[config.mk]
export PLATFORM = ihp-sg13g2
export DESIGN_NAME = modexp_arbiter_flat
export DESIGN_NICKNAME = d
export VERILOG_FILES = /design/src/rtl/modexp_arbiter_if.sv /design/src/rtl/modexp_arbiter.sv /design/src/flat_wrapper.sv
export SDC_FILE = /design/constraint.sdc
export NUM_CORES = 1
export LEC_CHECK = 0
export ABC_AREA = 1
export BUFFER_PORTS_ARGS = -buffer_cell sg13g2_buf_2
export CAP_MARGIN = 30
export CORE_MARGIN = 20
export CORE_UTILIZATION = 45
export DETAILED_ROUTE_END_ITERATION = 8
export PLACE_DENSITY = 0.76
export SETUP_SLACK_MARGIN = 0.3
export SLEW_MARGIN = 20
export SYNTH_ARGS = -nofsm -noshare
export SYNTH_HDL_FRONTEND = slang
export SYNTH_SLANG_ARGS = --single-unit
[constraint.sdc]
create_clock -name clk -period 3.85 [get_ports clk]
set_clock_uncertainty 0.05 [all_clocks]
set_input_delay 0 -clock clk [delete_from_list [all_inputs] [get_ports clk]]
set_output_delay 0 -clock clk [all_outputs]
set_load 0.03 [all_outputs]
[src/rtl/modexp_arbiter_if.sv]
// Bundle of requester, engine and status signals between the modexp arbiter
// and the two requesters plus the shared exponentiation engine.
interface modexp_arbiter_if;
    logic        req0;
    logic        req1;
    logic [3:0]  base0;
    logic [3:0]  base1;
    logic [31:0] exp0;
    logic [31:0] exp1;
    logic [31:0] mod0;
    logic [31:0] mod1;

    logic        eng_start;
    logic [3:0]  eng_base;
    logic [31:0] eng_exp;
    logic [31:0] eng_mod;
    logic        eng_done;
    logic [3:0]  eng_result;

    logic [1:0]  gnt;
    logic        done0;
    logic        done1;
    logic [3:0]  res0;
    logic [3:0]  res1;
    logic        err;
    logic        busy;

    // master: requesters and engine side; slave: the arbiter
    modport master (
        output req0, req1, base0, base1, exp0, exp1, mod0, mod1,
        output eng_done, eng_result,
        input  eng_start, eng_base, eng_exp, eng_mod,
        input  gnt, done0, done1, res0, res1, err, busy
    );

    modport slave (
        input  req0, req1, base0, base1, exp0, exp1, mod0, mod1,
        input  eng_done, eng_result,
        output eng_start, eng_base, eng_exp, eng_mod,
        output gnt, done0, done1, res0, res1, err, busy
    );
endinterface

[src/rtl/modexp_arbiter.sv]
// Round-robin arbiter sharing one modexp engine between two requesters,
// with zero-modulus bypass and a WAIT-state timeout.
//
// state   | meaning
// S_IDLE  | no job; pick a winner when any request is high
// S_START | eng_start pulse out, timeout counter cleared
// S_WAIT  | waiting for eng_done or timeout
// S_RESP  | done/res/err presented to the granted requester for one cycle
module modexp_arbiter #(
    parameter int unsigned TIMEOUT_CYC = 1024
) (
    input  logic            clk,
    input  logic            rst,
    modexp_arbiter_if.slave bus
);

    localparam int unsigned CNT_W = (TIMEOUT_CYC > 1) ? $clog2(TIMEOUT_CYC) : 1;
    localparam logic [CNT_W-1:0] CNT_LAST = CNT_W'(TIMEOUT_CYC - 1);

    typedef enum logic [1:0] {
        S_IDLE,
        S_START,
        S_WAIT,
        S_RESP
    } state_t;

    state_t           state_q, state_d;
    logic [1:0]       gnt_q, gnt_d;
    logic             start_q, start_d;
    logic [3:0]       base_q, base_d;
    logic [31:0]      exp_q, exp_d;
    logic [31:0]      mod_q, mod_d;
    logic [1:0]       done_q, done_d;
    logic [3:0]       res0_q, res0_d;
    logic [3:0]       res1_q, res1_d;
    logic             err_q, err_d;
    logic             busy_q, busy_d;
    logic [CNT_W-1:0] cnt_q, cnt_d;
    logic             last_q, last_d;

    logic             win;
    logic [31:0]      win_mod;

    always_comb begin
        state_d = state_q;
        gnt_d   = gnt_q;
        start_d = 1'b0;
        base_d  = base_q;
        exp_d   = exp_q;
        mod_d   = mod_q;
        done_d  = 2'b00;
        res0_d  = res0_q;
        res1_d  = res1_q;
        err_d   = 1'b0;
        cnt_d   = cnt_q;
        last_d  = last_q;

        // on a tie the requester not served last wins
        win     = (bus.req0 && bus.req1) ? ~last_q : bus.req1;
        win_mod = win ? bus.mod1 : bus.mod0;

        case (state_q)
            S_IDLE: begin
                if (bus.req0 || bus.req1) begin
                    gnt_d  = win ? 2'b10 : 2'b01;
                    base_d = win ? bus.base1 : bus.base0;
                    exp_d  = win ? bus.exp1 : bus.exp0;
                    mod_d  = win_mod;
                    if (win_mod == 32'd0) begin
                        // engine bypass: answer immediately with an error
                        state_d = S_RESP;
                        done_d  = gnt_d;
                        err_d   = 1'b1;
                        if (win) begin
                            res1_d = 4'd0;
                        end else begin
                            res0_d = 4'd0;
                        end
                    end else begin
                        state_d = S_START;
                        start_d = 1'b1;
                    end
                end
            end

            S_START: begin
                state_d = S_WAIT;
                cnt_d   = '0;
            end

            S_WAIT: begin
                if (bus.eng_done) begin
                    // a completion on the timeout cycle still counts as success
                    state_d = S_RESP;
                    done_d  = gnt_q;
                    if (gnt_q[1]) begin
                        res1_d = bus.eng_result;
                    end else begin
                        res0_d = bus.eng_result;
                    end
                end else if (cnt_q == CNT_LAST) begin
                    state_d = S_RESP;
                    done_d  = gnt_q;
                    err_d   = 1'b1;
                    if (gnt_q[1]) begin
                        res1_d = 4'd0;
                    end else begin
                        res0_d = 4'd0;
                    end
                end else begin
                    cnt_d = cnt_q + 1'b1;
                end
            end

            S_RESP: begin
                state_d = S_IDLE;
                gnt_d   = 2'b00;
                last_d  = gnt_q[1];
            end

            default: begin
                state_d = S_IDLE;
                gnt_d   = 2'b00;
            end
        endcase

        busy_d = (state_d != S_IDLE);
    end

    always_ff @(posedge clk) begin
        if (rst) begin
            state_q <= S_IDLE;
            gnt_q   <= 2'b00;
            start_q <= 1'b0;
            base_q  <= 4'd0;
            exp_q   <= 32'd0;
            mod_q   <= 32'd0;
            done_q  <= 2'b00;
            res0_q  <= 4'd0;
            res1_q  <= 4'd0;
            err_q   <= 1'b0;
            busy_q  <= 1'b0;
            cnt_q   <= '0;
            last_q  <= 1'b1;
        end else begin
            state_q <= state_d;
            gnt_q   <= gnt_d;
            start_q <= start_d;
            base_q  <= base_d;
            exp_q   <= exp_d;
            mod_q   <= mod_d;
            done_q  <= done_d;
            res0_q  <= res0_d;
            res1_q  <= res1_d;
            err_q   <= err_d;
            busy_q  <= busy_d;
            cnt_q   <= cnt_d;
            last_q  <= last_d;
        end
    end

    assign bus.eng_start = start_q;
    assign bus.eng_base  = base_q;
    assign bus.eng_exp   = exp_q;
    assign bus.eng_mod   = mod_q;
    assign bus.gnt       = gnt_q;
    assign bus.done0     = done_q[0];
    assign bus.done1     = done_q[1];
    assign bus.res0      = res0_q;
    assign bus.res1      = res1_q;
    assign bus.err       = err_q;
    assign bus.busy      = busy_q;

endmodule

[src/flat_wrapper.sv]
// flat-port wrapper written by rule: the top's interface ports become plain ports
module modexp_arbiter_flat 
#(
    parameter int unsigned TIMEOUT_CYC = 1024
)
  (clk, rst, bus_req0, bus_req1, bus_base0, bus_base1, bus_exp0, bus_exp1, bus_mod0, bus_mod1, bus_eng_done, bus_eng_result, bus_eng_start, bus_eng_base, bus_eng_exp, bus_eng_mod, bus_gnt, bus_done0, bus_done1, bus_res0, bus_res1, bus_err, bus_busy);
  modexp_arbiter_if bus_i ();
  input  logic clk;
  input  logic rst;
  input wire logic [$bits(bus_i.req0)-1:0] bus_req0;
  input wire logic [$bits(bus_i.req1)-1:0] bus_req1;
  input wire logic [$bits(bus_i.base0)-1:0] bus_base0;
  input wire logic [$bits(bus_i.base1)-1:0] bus_base1;
  input wire logic [$bits(bus_i.exp0)-1:0] bus_exp0;
  input wire logic [$bits(bus_i.exp1)-1:0] bus_exp1;
  input wire logic [$bits(bus_i.mod0)-1:0] bus_mod0;
  input wire logic [$bits(bus_i.mod1)-1:0] bus_mod1;
  input wire logic [$bits(bus_i.eng_done)-1:0] bus_eng_done;
  input wire logic [$bits(bus_i.eng_result)-1:0] bus_eng_result;
  output wire logic [$bits(bus_i.eng_start)-1:0] bus_eng_start;
  output wire logic [$bits(bus_i.eng_base)-1:0] bus_eng_base;
  output wire logic [$bits(bus_i.eng_exp)-1:0] bus_eng_exp;
  output wire logic [$bits(bus_i.eng_mod)-1:0] bus_eng_mod;
  output wire logic [$bits(bus_i.gnt)-1:0] bus_gnt;
  output wire logic [$bits(bus_i.done0)-1:0] bus_done0;
  output wire logic [$bits(bus_i.done1)-1:0] bus_done1;
  output wire logic [$bits(bus_i.res0)-1:0] bus_res0;
  output wire logic [$bits(bus_i.res1)-1:0] bus_res1;
  output wire logic [$bits(bus_i.err)-1:0] bus_err;
  output wire logic [$bits(bus_i.busy)-1:0] bus_busy;
  assign bus_i.req0 = bus_req0;
  assign bus_i.req1 = bus_req1;
  assign bus_i.base0 = bus_base0;
  assign bus_i.base1 = bus_base1;
  assign bus_i.exp0 = bus_exp0;
  assign bus_i.exp1 = bus_exp1;
  assign bus_i.mod0 = bus_mod0;
  assign bus_i.mod1 = bus_mod1;
  assign bus_i.eng_done = bus_eng_done;
  assign bus_i.eng_result = bus_eng_result;
  assign bus_eng_start = bus_i.eng_start;
  assign bus_eng_base = bus_i.eng_base;
  assign bus_eng_exp = bus_i.eng_exp;
  assign bus_eng_mod = bus_i.eng_mod;
  assign bus_gnt = bus_i.gnt;
  assign bus_done0 = bus_i.done0;
  assign bus_done1 = bus_i.done1;
  assign bus_res0 = bus_i.res0;
  assign bus_res1 = bus_i.res1;
  assign bus_err = bus_i.err;
  assign bus_busy = bus_i.busy;
  modexp_arbiter #(.TIMEOUT_CYC(TIMEOUT_CYC)) u_core (.clk(clk), .rst(rst), .bus(bus_i));
endmodule
# Word level (Yosys, flattened, before mapping)
# Index checks and enable logic that the tools add are counted.
[classes]
add_sub_neg = 1
multipliers = 0
div = 0
magnitude_cmp = 0
eq_ne = 13
shift = 0
n_mux = 42
n_bitwise = 3
n_reduce_logical = 14
[ops]
columns = ["cell", "count"]
rows = [
  ["two-way mux 32 bit", 2],
  ["two-way mux 4 bit", 15],
  ["logical NOT 32 bit", 1],
  ["two-way mux 10 bit", 2],
  ["two-way mux 2 bit", 10],
  ["case mux 10 bit (2 select lines)", 1],
  ["case mux 4 bit (2 select lines)", 2],
  ["AND reduction 6 bit", 2],
  ["adder 10 x 1 -> 10 bit, second input constant", 1],
  ["equality test 10 bit, second input constant", 1],
  ["!= test 2 x 1 -> 1 bit, second input constant", 4],
  ["!= test 2 bit, second input constant", 4],
  ["case mux 2 bit (2 select lines)", 2],
  ["case mux 2 bit (4 select lines)", 1],
  ["nonzero test 2 bit", 4],
  ["two-way mux 1 bit", 6],
  ["equality test 2 bit, second input constant", 2],
  ["AND reduction 2 bit", 2],
  ["!= test 3 x 2 -> 1 bit, second input constant", 1],
  ["inverter 1 bit", 3],
  ["AND reduction 3 bit", 1],
  ["OR reduction 3 bit", 1],
  ["equality test 2 x 1 -> 1 bit, second input constant", 1],
  ["logical NOT 2 bit", 1],
  ["3 further kinds", 3],
]
[totals]
reg_bits = 96
latch_bits = 0
ramBits = 0
romBits = 0
input_bits = 145
output_inout_bits = 83
n_memories = 0

# Depth between registers and ports, before layout
# Gate-level depths: netlist of run 1.
[depth]
depth_word = 8
mapped_depth = 15
mapped_depth_nobuf = 14

# Worst setup path after synthesis of run 1
# OpenSTA, ideal clock, no wires.
[synth_path]
path_type = "register to register"
from = "register u_core.cnt_q[0]"
to = "register u_core.res1_q[0], in the netlist u_core.bus.res1[0]"
setup_time_ns = 0.118
t_arrival_ns = 1.254
t_required_ns = 3.682
path_slack_ns = 2.428
path_stages_with_launch = 12
path_cell_list = "dfrbpq_1 -> nand2_2 -> nor3_2 -> nand3_1 -> nor3_2 -> nand3_1 -> nand2_1 -> nand3_1 -> buf_4 -> nand2_2 -> nand2_1 -> nor2b_1"
[synth_between]
elab_chain_cells = 3
[synth_rtl]
columns = ["item", "line", "text"]
rows = [
  ["start, declared", "modexp_arbiter.sv:38", "logic [CNT_W-1:0] cnt_q, cnt_d;"],
  ["start signal, assigned", "modexp_arbiter.sv:157", "cnt_q <= cnt_d;"],
  ["equality test 10 bit", "modexp_arbiter.sv:101", "end else if (cnt_q == CNT_LAST) begin"],
  ["!= test 3 x 2 -> 1 bit (no source line)", "--", ""],
  ["AND reduction 6 bit (no source line)", "--", ""],
  ["end signal, assigned", "modexp_arbiter.sv:154", "res1_q <= res1_d;"],
  ["end, declared", "modexp_arbiter.sv:35", "logic [3:0] res1_q, res1_d;"],
]
# No other way between the ends.
# A chain may end at the register's enable or synchronous reset.

# Worst setup path after layout of run 1
[layout_path]
from = "register u_core.state_q[0]"
to = "register u_core.exp_q[10], in the netlist u_core.bus.eng_exp[10]"
[layout_between]
elab_chain_cells = 2
[layout_rtl]
columns = ["item", "line", "text"]
rows = [
  ["start, declared", "modexp_arbiter.sv:27", "state_t state_q, state_d;"],
  ["start signal, assigned", "modexp_arbiter.sv:146", "state_q <= state_d;"],
  ["logical NOT 2 bit", "modexp_arbiter.sv:62", "case (state_q)"],
  ["AND reduction 2 bit (no source line)", "--", ""],
  ["end signal, assigned", "modexp_arbiter.sv:150", "exp_q <= exp_d;"],
  ["end, declared", "modexp_arbiter.sv:31", "logic [31:0] exp_q, exp_d;"],
]
# No other way between the ends.

==> impl_metrics.toml, run 1 <==
[clocking]
clk_latency_ns = 0.30
clock-sinks = 96
root_buffer = "buf_8"
cts_buffers = 17
cts_tree = "done"
cts_max_level = 4
cts_buffer_depth = 2
cts_resized = 0
path_clk_slew_ns = 0.03
postCtsSetupBuffers = 0

[critical_path]
critPathKind = "reg -> reg"
r2r_start = "u_core.state_q[0]"
required_ns = 3.97
r2r_end = "u_core.bus.eng_exp[10]"
arrival_ns = 2.69
worst-r2r-cell-count = 8
startpoint_type = "flop"
critPathMaxFanout = 8
crit_path_end_kind = "flop"
rrSetupSlack_ns = 1.28

[grt]
grt.total_usage = 0.117
grt_pass1_wl_mm = 42.8
grt_max_degree = 17
grt_pass1_vias = 5898
antenna_found_initial = 0
grt_remaining_overflow = 0

[timing]
tns_ns = 0
rsz0062_at_grt = "no"
finalMaxSlewViolations = 0
drv_fanout = 1
whs_ns = 0.0277
setup_viol = 0
period_needed_ns = 2.57
worst_slack_ns = 1.28
tightest_slew_ns = 0.540
max_slew_margin = 0.785
hold_violations = 0
finalCritPeriodShare = 0.667
fmax_mhz = 389

[logic_synthesis]
synth_area_um2 = 8840
synth_ff_type = "dfrbpq_1"
syn_inst = 569
yosysUniqueCellTypes = 26
ys_ff_latch = 96
syn_area_per_cell_um2 = 15.5
ys_warn_count = 1
synth.yosys.seq_area_share = 0.532

[routing]
dr.pass1.iters = 4
via_per_inst = 5.64
drc = 0
wl_metal3_mm = 11.0
wl_metal4_mm = 2.36
ant_nets = 0
wl_metal2_mm = 15.4
wl_per_cell_um = 27.2
wirelength_mm = 28.8
num_vias = 5969
drt_iter0_markers = 428

[final_layout]
final_layout_size_suffix_gt1_frac = 0.249
antenna_cells = 0
final_area_um2 = 14600
area_growth_pct = 65.5
fin_nets = 1205
fill_cells = 772
final-seq-area_um2 = 4700
multi_input_area_um2 = 3610

[floorplanning]
rows = 36
die_x_um = 180
tap-cell-count = 0
ios = 228
fp.coreArea_um2 = 19000
die_h_um = 180
initial_core_util = 0.465
dieArea_um2 = 32400

[power]
vdd.ir_drop.worst_v = 0.00560
finalPower_w = 0.00306
leakage_nw = 413
power.density_nw_per_um2 = 210

[place]
dp_hpwl_mm = 19.7
place_area_um2 = 11600
io_buffers = 227
pre_cts_slack_ns = 1.60
gp_congestion = 0.632

[status]
run_status = "finished with violations"
failed_checks = "max-fanout violations"

[worst_hold_path]
hp-start = "bus_mod1[12]"
hold_end = "u_core.bus.eng_mod[12]"
hold_depth = 4
hold_class = "in -> reg"

[flow_run]
maxCapViolCount = 0
==> layout make-up <==
| cell class | instances | share of cell area |
|---|---|---|
| sequential | 96 | 0.322 |
| tie | 96 | 0.0476 |
| clock buffer | 17 | 0.0512 |
| timing repair buffer | 416 | 0.322 |
| inverter | 28 | 0.0107 |
| multi-input combinational | 405 | 0.247 |
==> worst max-delay path: stages, from the launching register on <==
cell,delay (ns)
dfrbpq_1,0.21
nor2_1,0.25
o21ai_1,0.37
nor2_1,0.47
buf_1,0.27
buf_1,0.22
a22oi_1,0.11
a21oi_1,0.11
dlygate4sd3_1,0.39
==> where the power goes <==
part	internal, W	switching [W]
logic	0.000286	0.000340
registers	0.00149	0.0000425
clock network	0.000621	0.000288
==> repair_timing <==
| item | 4_1_cts | 5_1_grt |
|---|---|---|
| endpoints found under the hold margin | 80 | 0 |
| hold buffers | 141 | 0 |
| setup endpoints to repair | 0 | 0 |
==> flip-flops by register name, indices dropped and copies added (netlist names), 2 cells and up <==
register,cells
u_core.bus.eng_base,4
u_core.bus.res1,4
u_core.bus.eng_exp,32
u_core.cnt_q,10
u_core.bus.eng_mod,32
u_core.bus.gnt,2
u_core.state_q,2
u_core.done_q,2
u_core.bus.res0,4
==> cells in the final DEF (no fill, tap or decap), types with 2 or more instances in the layout <==
master         count
dlygate4sd3_1    141
a221oi_1           9
nand3_1           13
tiehi             96
buf_16            16
nor2b_1           24
buf_2            227
a22oi_1           23
inv_1             26
nor3_2             2
nand3b_1           7
buf_1             48
dfrbpq_1          96
nor3_1             5
nor2_1            40
nand2_1           87
nor2_2             5
nand2_2            7
inv_2              2
o21ai_1           68
a21oi_1           86
nand2b_1          25
==> routing by layer <==
layer | up-vias | part of all wire | global-route usage
Metal1 | 2891 | - | -
Metal2 | 2752 | 0.54 | 0.319
Metal3 | 326 | 0.38 | 0.157
Metal4 | 0 | 0.082 | 0.0152
Metal5 | - | 0 | 0
==> worst max path at each step <==
| stage | start | end | slack (ns) | cells after the start |
|---|---|---|---|---|
| floorplan | u_core.cnt_q[0] | u_core.bus.res1[0] | 2.43 | 11 |
| global placement | u_core.state_q[0] | u_core.bus.eng_exp[15] | 1.71 | 7 |
| detailed placement | u_core.last_q | u_core.bus.res1[3] | 1.60 | 16 |
| CTS | u_core.state_q[0] | u_core.bus.eng_exp[8] | 1.39 | 8 |
| global route | u_core.last_q | u_core.bus.eng_exp[15] | 1.08 | 11 |
| finish | u_core.state_q[0] | u_core.bus.eng_exp[10] | 1.28 | 8 |
==> synth_stat cells (9+ instances only) <==
| cell type | instances | area share |
|---|---|---|
| nand3_1 | 13 | 0.013 |
| o21ai_1 | 68 | 0.070 |
| nor2_1 | 40 | 0.033 |
| buf_1 | 28 | 0.023 |
| nor2b_1 | 24 | 0.025 |
| a21oi_1 | 86 | 0.088 |
| dfrbpq_1 | 96 | 0.53 |
| a221oi_1 | 9 | 0.015 |
| inv_1 | 26 | 0.016 |
| nand2b_1 | 25 | 0.026 |
| nand2_1 | 87 | 0.071 |
| a22oi_1 | 23 | 0.028 |
==> per-stage QoR <==
step            util  instances
2_1_floorplan      -        664
3_3_place_gp   0.609        900
3_5_place_dp   0.609        900
4_1_cts        0.769       1058
5_1_grt        0.769       1058
6_report       0.769       1058
==> logic make-up after synthesis <==
family / Yosys count / share of synthesized area
simple gates: 218 / 0.206
compound gates: 187 / 0.203
flops: 96 / 0.532
buf+inv: 67 / 0.0583
other cells: 1 / 0.000821
(Power assumes the default switching activity.)
==> inputs of run 2 (changes only) <==
==> constraint.sdc (replaced) <==
create_clock -name clk -period 2.6 [get_ports clk]
set_clock_uncertainty 0.05 [all_clocks]
set_input_delay 0 -clock clk [delete_from_list [all_inputs] [get_ports clk]]
set_output_delay 0 -clock clk [all_outputs]
set_load 0.03 [all_outputs]
==> run 2 against run 1 <==
  * The flow still finishes with violations (max-fanout violations)
  * Sequential share of layout area shrank 0.076 points
  * Maximum frequency grew 22%
  * Die area unchanged
  * First-iteration DRC count decreased by 2.6%
  * Total power is 48% higher
  * Non-clock buffer count is 3 higher
  * Sequential power rose by 48%
  * Global-route usage is 0.29 points lower
  * Utilization grew 0.18 points
  * Worst hold slack got worse by 0.0058 ns
  * Combinational power rose by 48%
  * Critical endpoint is now u_core.bus.eng_exp[20]
==> impl_metrics.toml, run 2 (synthesis results as in run 1) <==
[status]
run_status = "finished with violations"
failed_checks = "max-fanout violations"

[timing]
tns_ns = 0
setup_viol = 0
drv_fanout = 1
tightest_slew_ns = 0.270
period_needed_ns = 2.10
hold_violations = 0
finalMaxSlewViolations = 0
finalCritPeriodShare = 0.808
max_slew_margin = 0.892
fmax_mhz = 476
rsz0062_at_grt = "no"

[final_layout]
utilization = 0.771
final_area_um2 = 14700
finalNonFillerCells = 1061
fin_nets = 1208
final_layout_size_suffix_gt1_frac = 0.254
layout_common_cells = "buf_2, dlygate4sd3_1, dfrbpq_1, tiehi"
area_growth_pct = 65.9
final_common_cell = "buf_2"
antenna_cells = 0

[routing]
drt_iter0_markers = 417
dr.pass1.iters = 5
via_per_inst = 5.55
num_vias = 5891
wl_per_cell_um = 26.5
wirelength_mm = 28.1
ant_nets = 0
drc = 0

[critical_path]
critPathMaxFanout = 7
startpoint_type = "flop"
arrival_ns = 2.22
required_ns = 2.72
r2r_start = "u_core.state_q[0]"
critPathKind = "reg -> reg"
crit_path_end_kind = "flop"
startpoint = "u_core.state_q[0]"
worst-r2r-cell-count = 9

[floorplanning]
initial_core_util = 0.465
dieArea_um2 = 32400
die_x_um = 180
rows = 36
die_h_um = 180
fp.coreArea_um2 = 19000
tap-cell-count = 0
ios = 228

[place]
place_area_um2 = 11600
dpl.cell_count = 902
gp_congestion = 0.628
dp_hpwl_mm = 19.8
io_buffers = 227

[power]
leakage_nw = 416
finalPower_w = 0.00454
power.density_nw_per_um2 = 310
vdd.ir_drop.worst_v = 0.0122

[grt]
grt.total_usage = 0.115
grt_pass1_wl_mm = 42.3
grt_max_degree = 17
antenna_found_initial = 0
grt_remaining_overflow = 0
grt_pass1_vias = 5867

[clocking]
clock-sinks = 96
clk_latency_ns = 0.30
cts_buffer_depth = 2
cts_max_level = 4
cts_buffers = 17
cts_tree = "done"
root_buffer = "buf_8"
path_clk_slew_ns = 0.03

[flow_run]
maxCapViolCount = 0

[worst_hold_path]
hp-start = "bus_mod0[15]"
hold_depth = 4
hold_class = "in -> reg"
==> run 2: changes by cell type in the layout (fill, tap and decap cells not counted), sizes merged <==
cell,change
dlygate4sd3,-1
buf,+4
==> run 2: final cells by class <==
class,count,area [µm²]
Tie cell,96,697
Sequential cell,96,4700
Inverter,28,156
Clock buffer,17,749
Multi-Input combinational cell,405,3620
Fill cell,755,4350
Timing Repair Buffer,419,4740
==> run 2: critical path: stages, from the launching register on <==
cell           delay, ns
dfrbpq_1            0.21
nor2_1              0.24
o21ai_1             0.17
buf_1               0.17
buf_1               0.16
buf_1               0.16
buf_1               0.18
a22oi_1             0.15
a21oi_1             0.09
dlygate4sd3_1       0.39
==> run 2: report_power, final <==
| part | internal [W] | switching (W) |
|---|---|---|
| clock | 0.000920 | 0.000434 |
| combinational | 0.000426 | 0.000499 |
| sequential | 0.00220 | 0.0000602 |
| total | 0.00355 | 0.000993 |
==> run 2: metrics by stage <==
step / setup WS, ns / hold slack (ns)
6_report: 0.500 / 0.0219
5_1_grt: 0.319 / 0.0296
4_1_cts: 0.326 / 0.00219
3_5_place_dp: 0.496 / 0.113
3_3_place_gp: 0.679 / 0.107
2_1_floorplan: 1.18 / 0.0559
==> run 2: timing repair <==
item                       4_1_cts  5_1_grt
gates resized for setup          0        4
hold endpoints to repair        81        0
setup endpoints to repair        0       36
setup buffers                    0        2
hold buffers                   140        0
==> run 2: final timing paths <==
check | end | slack, ns
worst max-delay path | u_core.bus.eng_exp[20] | 0.50
worst min-delay path | u_core.bus.eng_mod[15] | 0.02
worst max register to register | u_core.bus.eng_exp[20] | 0.50
worst min register to register | u_core.cnt_q[5] | 0.26
==> run 2: layer usage <==
metal / global-route usage / routed length (µm) / up-vias
Metal1: - / - / 2893
Metal3: 0.157 / 11100 / 295
Metal5: 0 / 19 / -
Metal2: 0.310 / 15100 / 2699
Metal4: 0.0103 / 1930 / 4
==> inputs of run 3 (changes only) <==
==> constraint.sdc (replaced) <==
create_clock -name clk -period 2.1 [get_ports clk]
set_clock_uncertainty 0.05 [all_clocks]
set_input_delay 0 -clock clk [delete_from_list [all_inputs] [get_ports clk]]
set_output_delay 0 -clock clk [all_outputs]
set_load 0.03 [all_outputs]
==> run 3 against run 2 <==
  * The run still ends with max-fanout violations unresolved
  * Worst setup slack got worse by 0.13 ns
  * Global-route usage rose by 1.0 points
  * Final cell count rose by 2.6%
  * Worst hold slack improved by 0.0018 ns
==> impl_metrics.toml, run 3 (synthesis results as in run 1) <==
[timing]
tns_ns = 0
hold_violations = 0
tightest_slew_ns = 0.264
period_needed_ns = 1.73
setup_viol = 0
finalCritPeriodShare = 0.822
rsz0062_at_grt = "no"
drv_fanout = 1
max_slew_margin = 0.895
finalMaxSlewViolations = 0
fmax_mhz = 579

[clocking]
path_clk_slew_ns = 0.03
clock-sinks = 96
cts_buffers = 17
cts_buffer_depth = 2
cts_tree = "done"
clk_latency_ns = 0.29
root_buffer = "buf_8"
cts_max_level = 4

[floorplanning]
ios = 228
dieArea_um2 = 32400
fp.coreArea_um2 = 19000
die_x_um = 180
rows = 36
initial_core_util = 0.465
die_h_um = 180
tap-cell-count = 0

[critical_path]
required_ns = 2.21
rrSetupSlack_ns = 0.37
critPathMaxFanout = 4
startpoint_type = "flop"
worst-r2r-cell-count = 15
cp_slowest_cell = "dfrbpq_1"
max_stage_delay_ns = 0.22
crit_path_end_kind = "flop"
crit_top_cell = "buf_1"
path_buf_inv = 9
startpoint = "u_core.cnt_q[0]"
critPathKind = "reg -> reg"
arrival_ns = 1.83
r2r_end = "u_core.cnt_q[7]"
cp_top_family = "buffers and inverters"
r2r_start = "u_core.cnt_q[0]"
worstPathCellList = "nand2_2 -> nor3_2 -> nand3_1 -> buf_1 -> buf_1 -> buf_1 -> buf_1 -> buf_1 -> buf_1 -> buf_1 -> buf_1 -> buf_1 -> nor2_1 -> a21oi_1 -> nor3_1"

[status]
failed_checks = "max-fanout violations"
run_status = "finished with violations"

[final_layout]
layout_common_cells = "buf_2, dlygate4sd3_1, dfrbpq_1, tiehi"
antenna_cells = 0
fin_nets = 1236
multi_input_area_um2 = 3630
final_common_cell = "buf_2"
finalNonFillerCells = 1089
final_layout_size_suffix_gt1_frac = 0.258
final-seq-area_um2 = 4700
fill_cells = 726
area_growth_pct = 68.9

[routing]
drc = 0
ant_nets = 0
num_vias = 6191
drt_iter0_markers = 441
wl_metal3_mm = 11.5
wl_metal4_mm = 3.20
dr.pass1.iters = 5
via_per_inst = 5.69
wl_per_cell_um = 28.5
wirelength_mm = 31.1
wl_metal2_mm = 16.4

[power]
vdd.ir_drop.worst_v = 0.00752
finalPower_w = 0.00561
power.density_nw_per_um2 = 376
leakage_nw = 406

[worst_hold_path]
hold_depth = 4
hold_class = "in -> reg"
hp-start = "bus_mod1[4]"
hold_end = "u_core.bus.eng_mod[4]"

[grt]
grt.total_usage = 0.125
grt_max_degree = 17
grt_pass1_vias = 6018
grt_remaining_overflow = 0
antenna_found_initial = 0
grt_pass1_wl_mm = 45.3

[place]
io_buffers = 227
dp_hpwl_mm = 20.0
dpl.cell_count = 906
gp_congestion = 0.629

[flow_run]
maxCapViolCount = 0
## run 3: changes by cell type in the layout (fill, tap and decap cells not counted), moves of 2 or more
cell    delta
buf_1     +19
buf_2      +5
buf_4      +2
nor2_1     -2
nor2_2     +2
## run 3: worst max path at each step
stage	to	slack, ns	cells past startpoint
3_3_place_gp	u_core.bus.res1[2]	0.35	14
2_1_floorplan	u_core.bus.res1[0]	0.68	11
4_1_cts	u_core.bus.eng_exp[26]	0.30	6
5_1_grt	u_core.cnt_q[7]	0.24	15
3_5_place_dp	u_core.bus.res1[1]	0.17	14
6_report	u_core.cnt_q[7]	0.37	15
## run 3: timing repair
item                                    4_1_cts  5_1_grt
endpoints found under the setup margin        9       73
pin swaps                                     1        6
setup buffers                                 4       21
hold endpoints to repair                     80        0
hold buffers                                141        0
gates resized for setup                       3       12
## run 3: layer usage
layer   track usage  share of wire  up-vias
Metal4       0.0217           0.10        0
Metal3        0.161           0.37      375
Metal1            -              -     2948
Metal5            0              0        -
Metal2        0.341           0.53     2868
## run 3: final cells by class
class	instances	share of cell area
multi-input combinational	405	0.243
inverter	28	0.0106
timing repair buffer	447	0.334
sequential	96	0.315
clock buffer	17	0.0502
tie	96	0.0467
## run 3: worst reg2reg max path, stage delays in order, from the launching register on
cell	delay, ns
dfrbpq_1	0.22
nand2_2	0.10
nor3_2	0.13
nand3_1	0.15
buf_1	0.10
buf_1	0.06
buf_1	0.06
buf_1	0.06
buf_1	0.07
buf_1	0.06
buf_1	0.06
buf_1	0.07
buf_1	0.09
nor2_1	0.11
a21oi_1	0.10
nor3_1	0.11
## run 3: power by group
group | internal [W] | total, W | switching, W
combinational | 0.000483 | 0.00111 | 0.000631
sequential | 0.00273 | 0.00281 | 0.0000819
clock | 0.00114 | 0.00168 | 0.000546
total | 0.00435 | 0.00561 | 0.00126
## run 3: stage by stage
stage	util	cell area, µm²	hold slack [ns]	setup slack [ns]
after global routing	0.785	14900	0.0308	0.245
after detailed placement	0.612	11600	0.124	0.170
final	0.785	14900	0.0238	0.374
after floorplan	-	9530	0.0559	0.678
after CTS	0.774	14700	0.00683	0.302
after global placement	0.612	11600	0.119	0.352
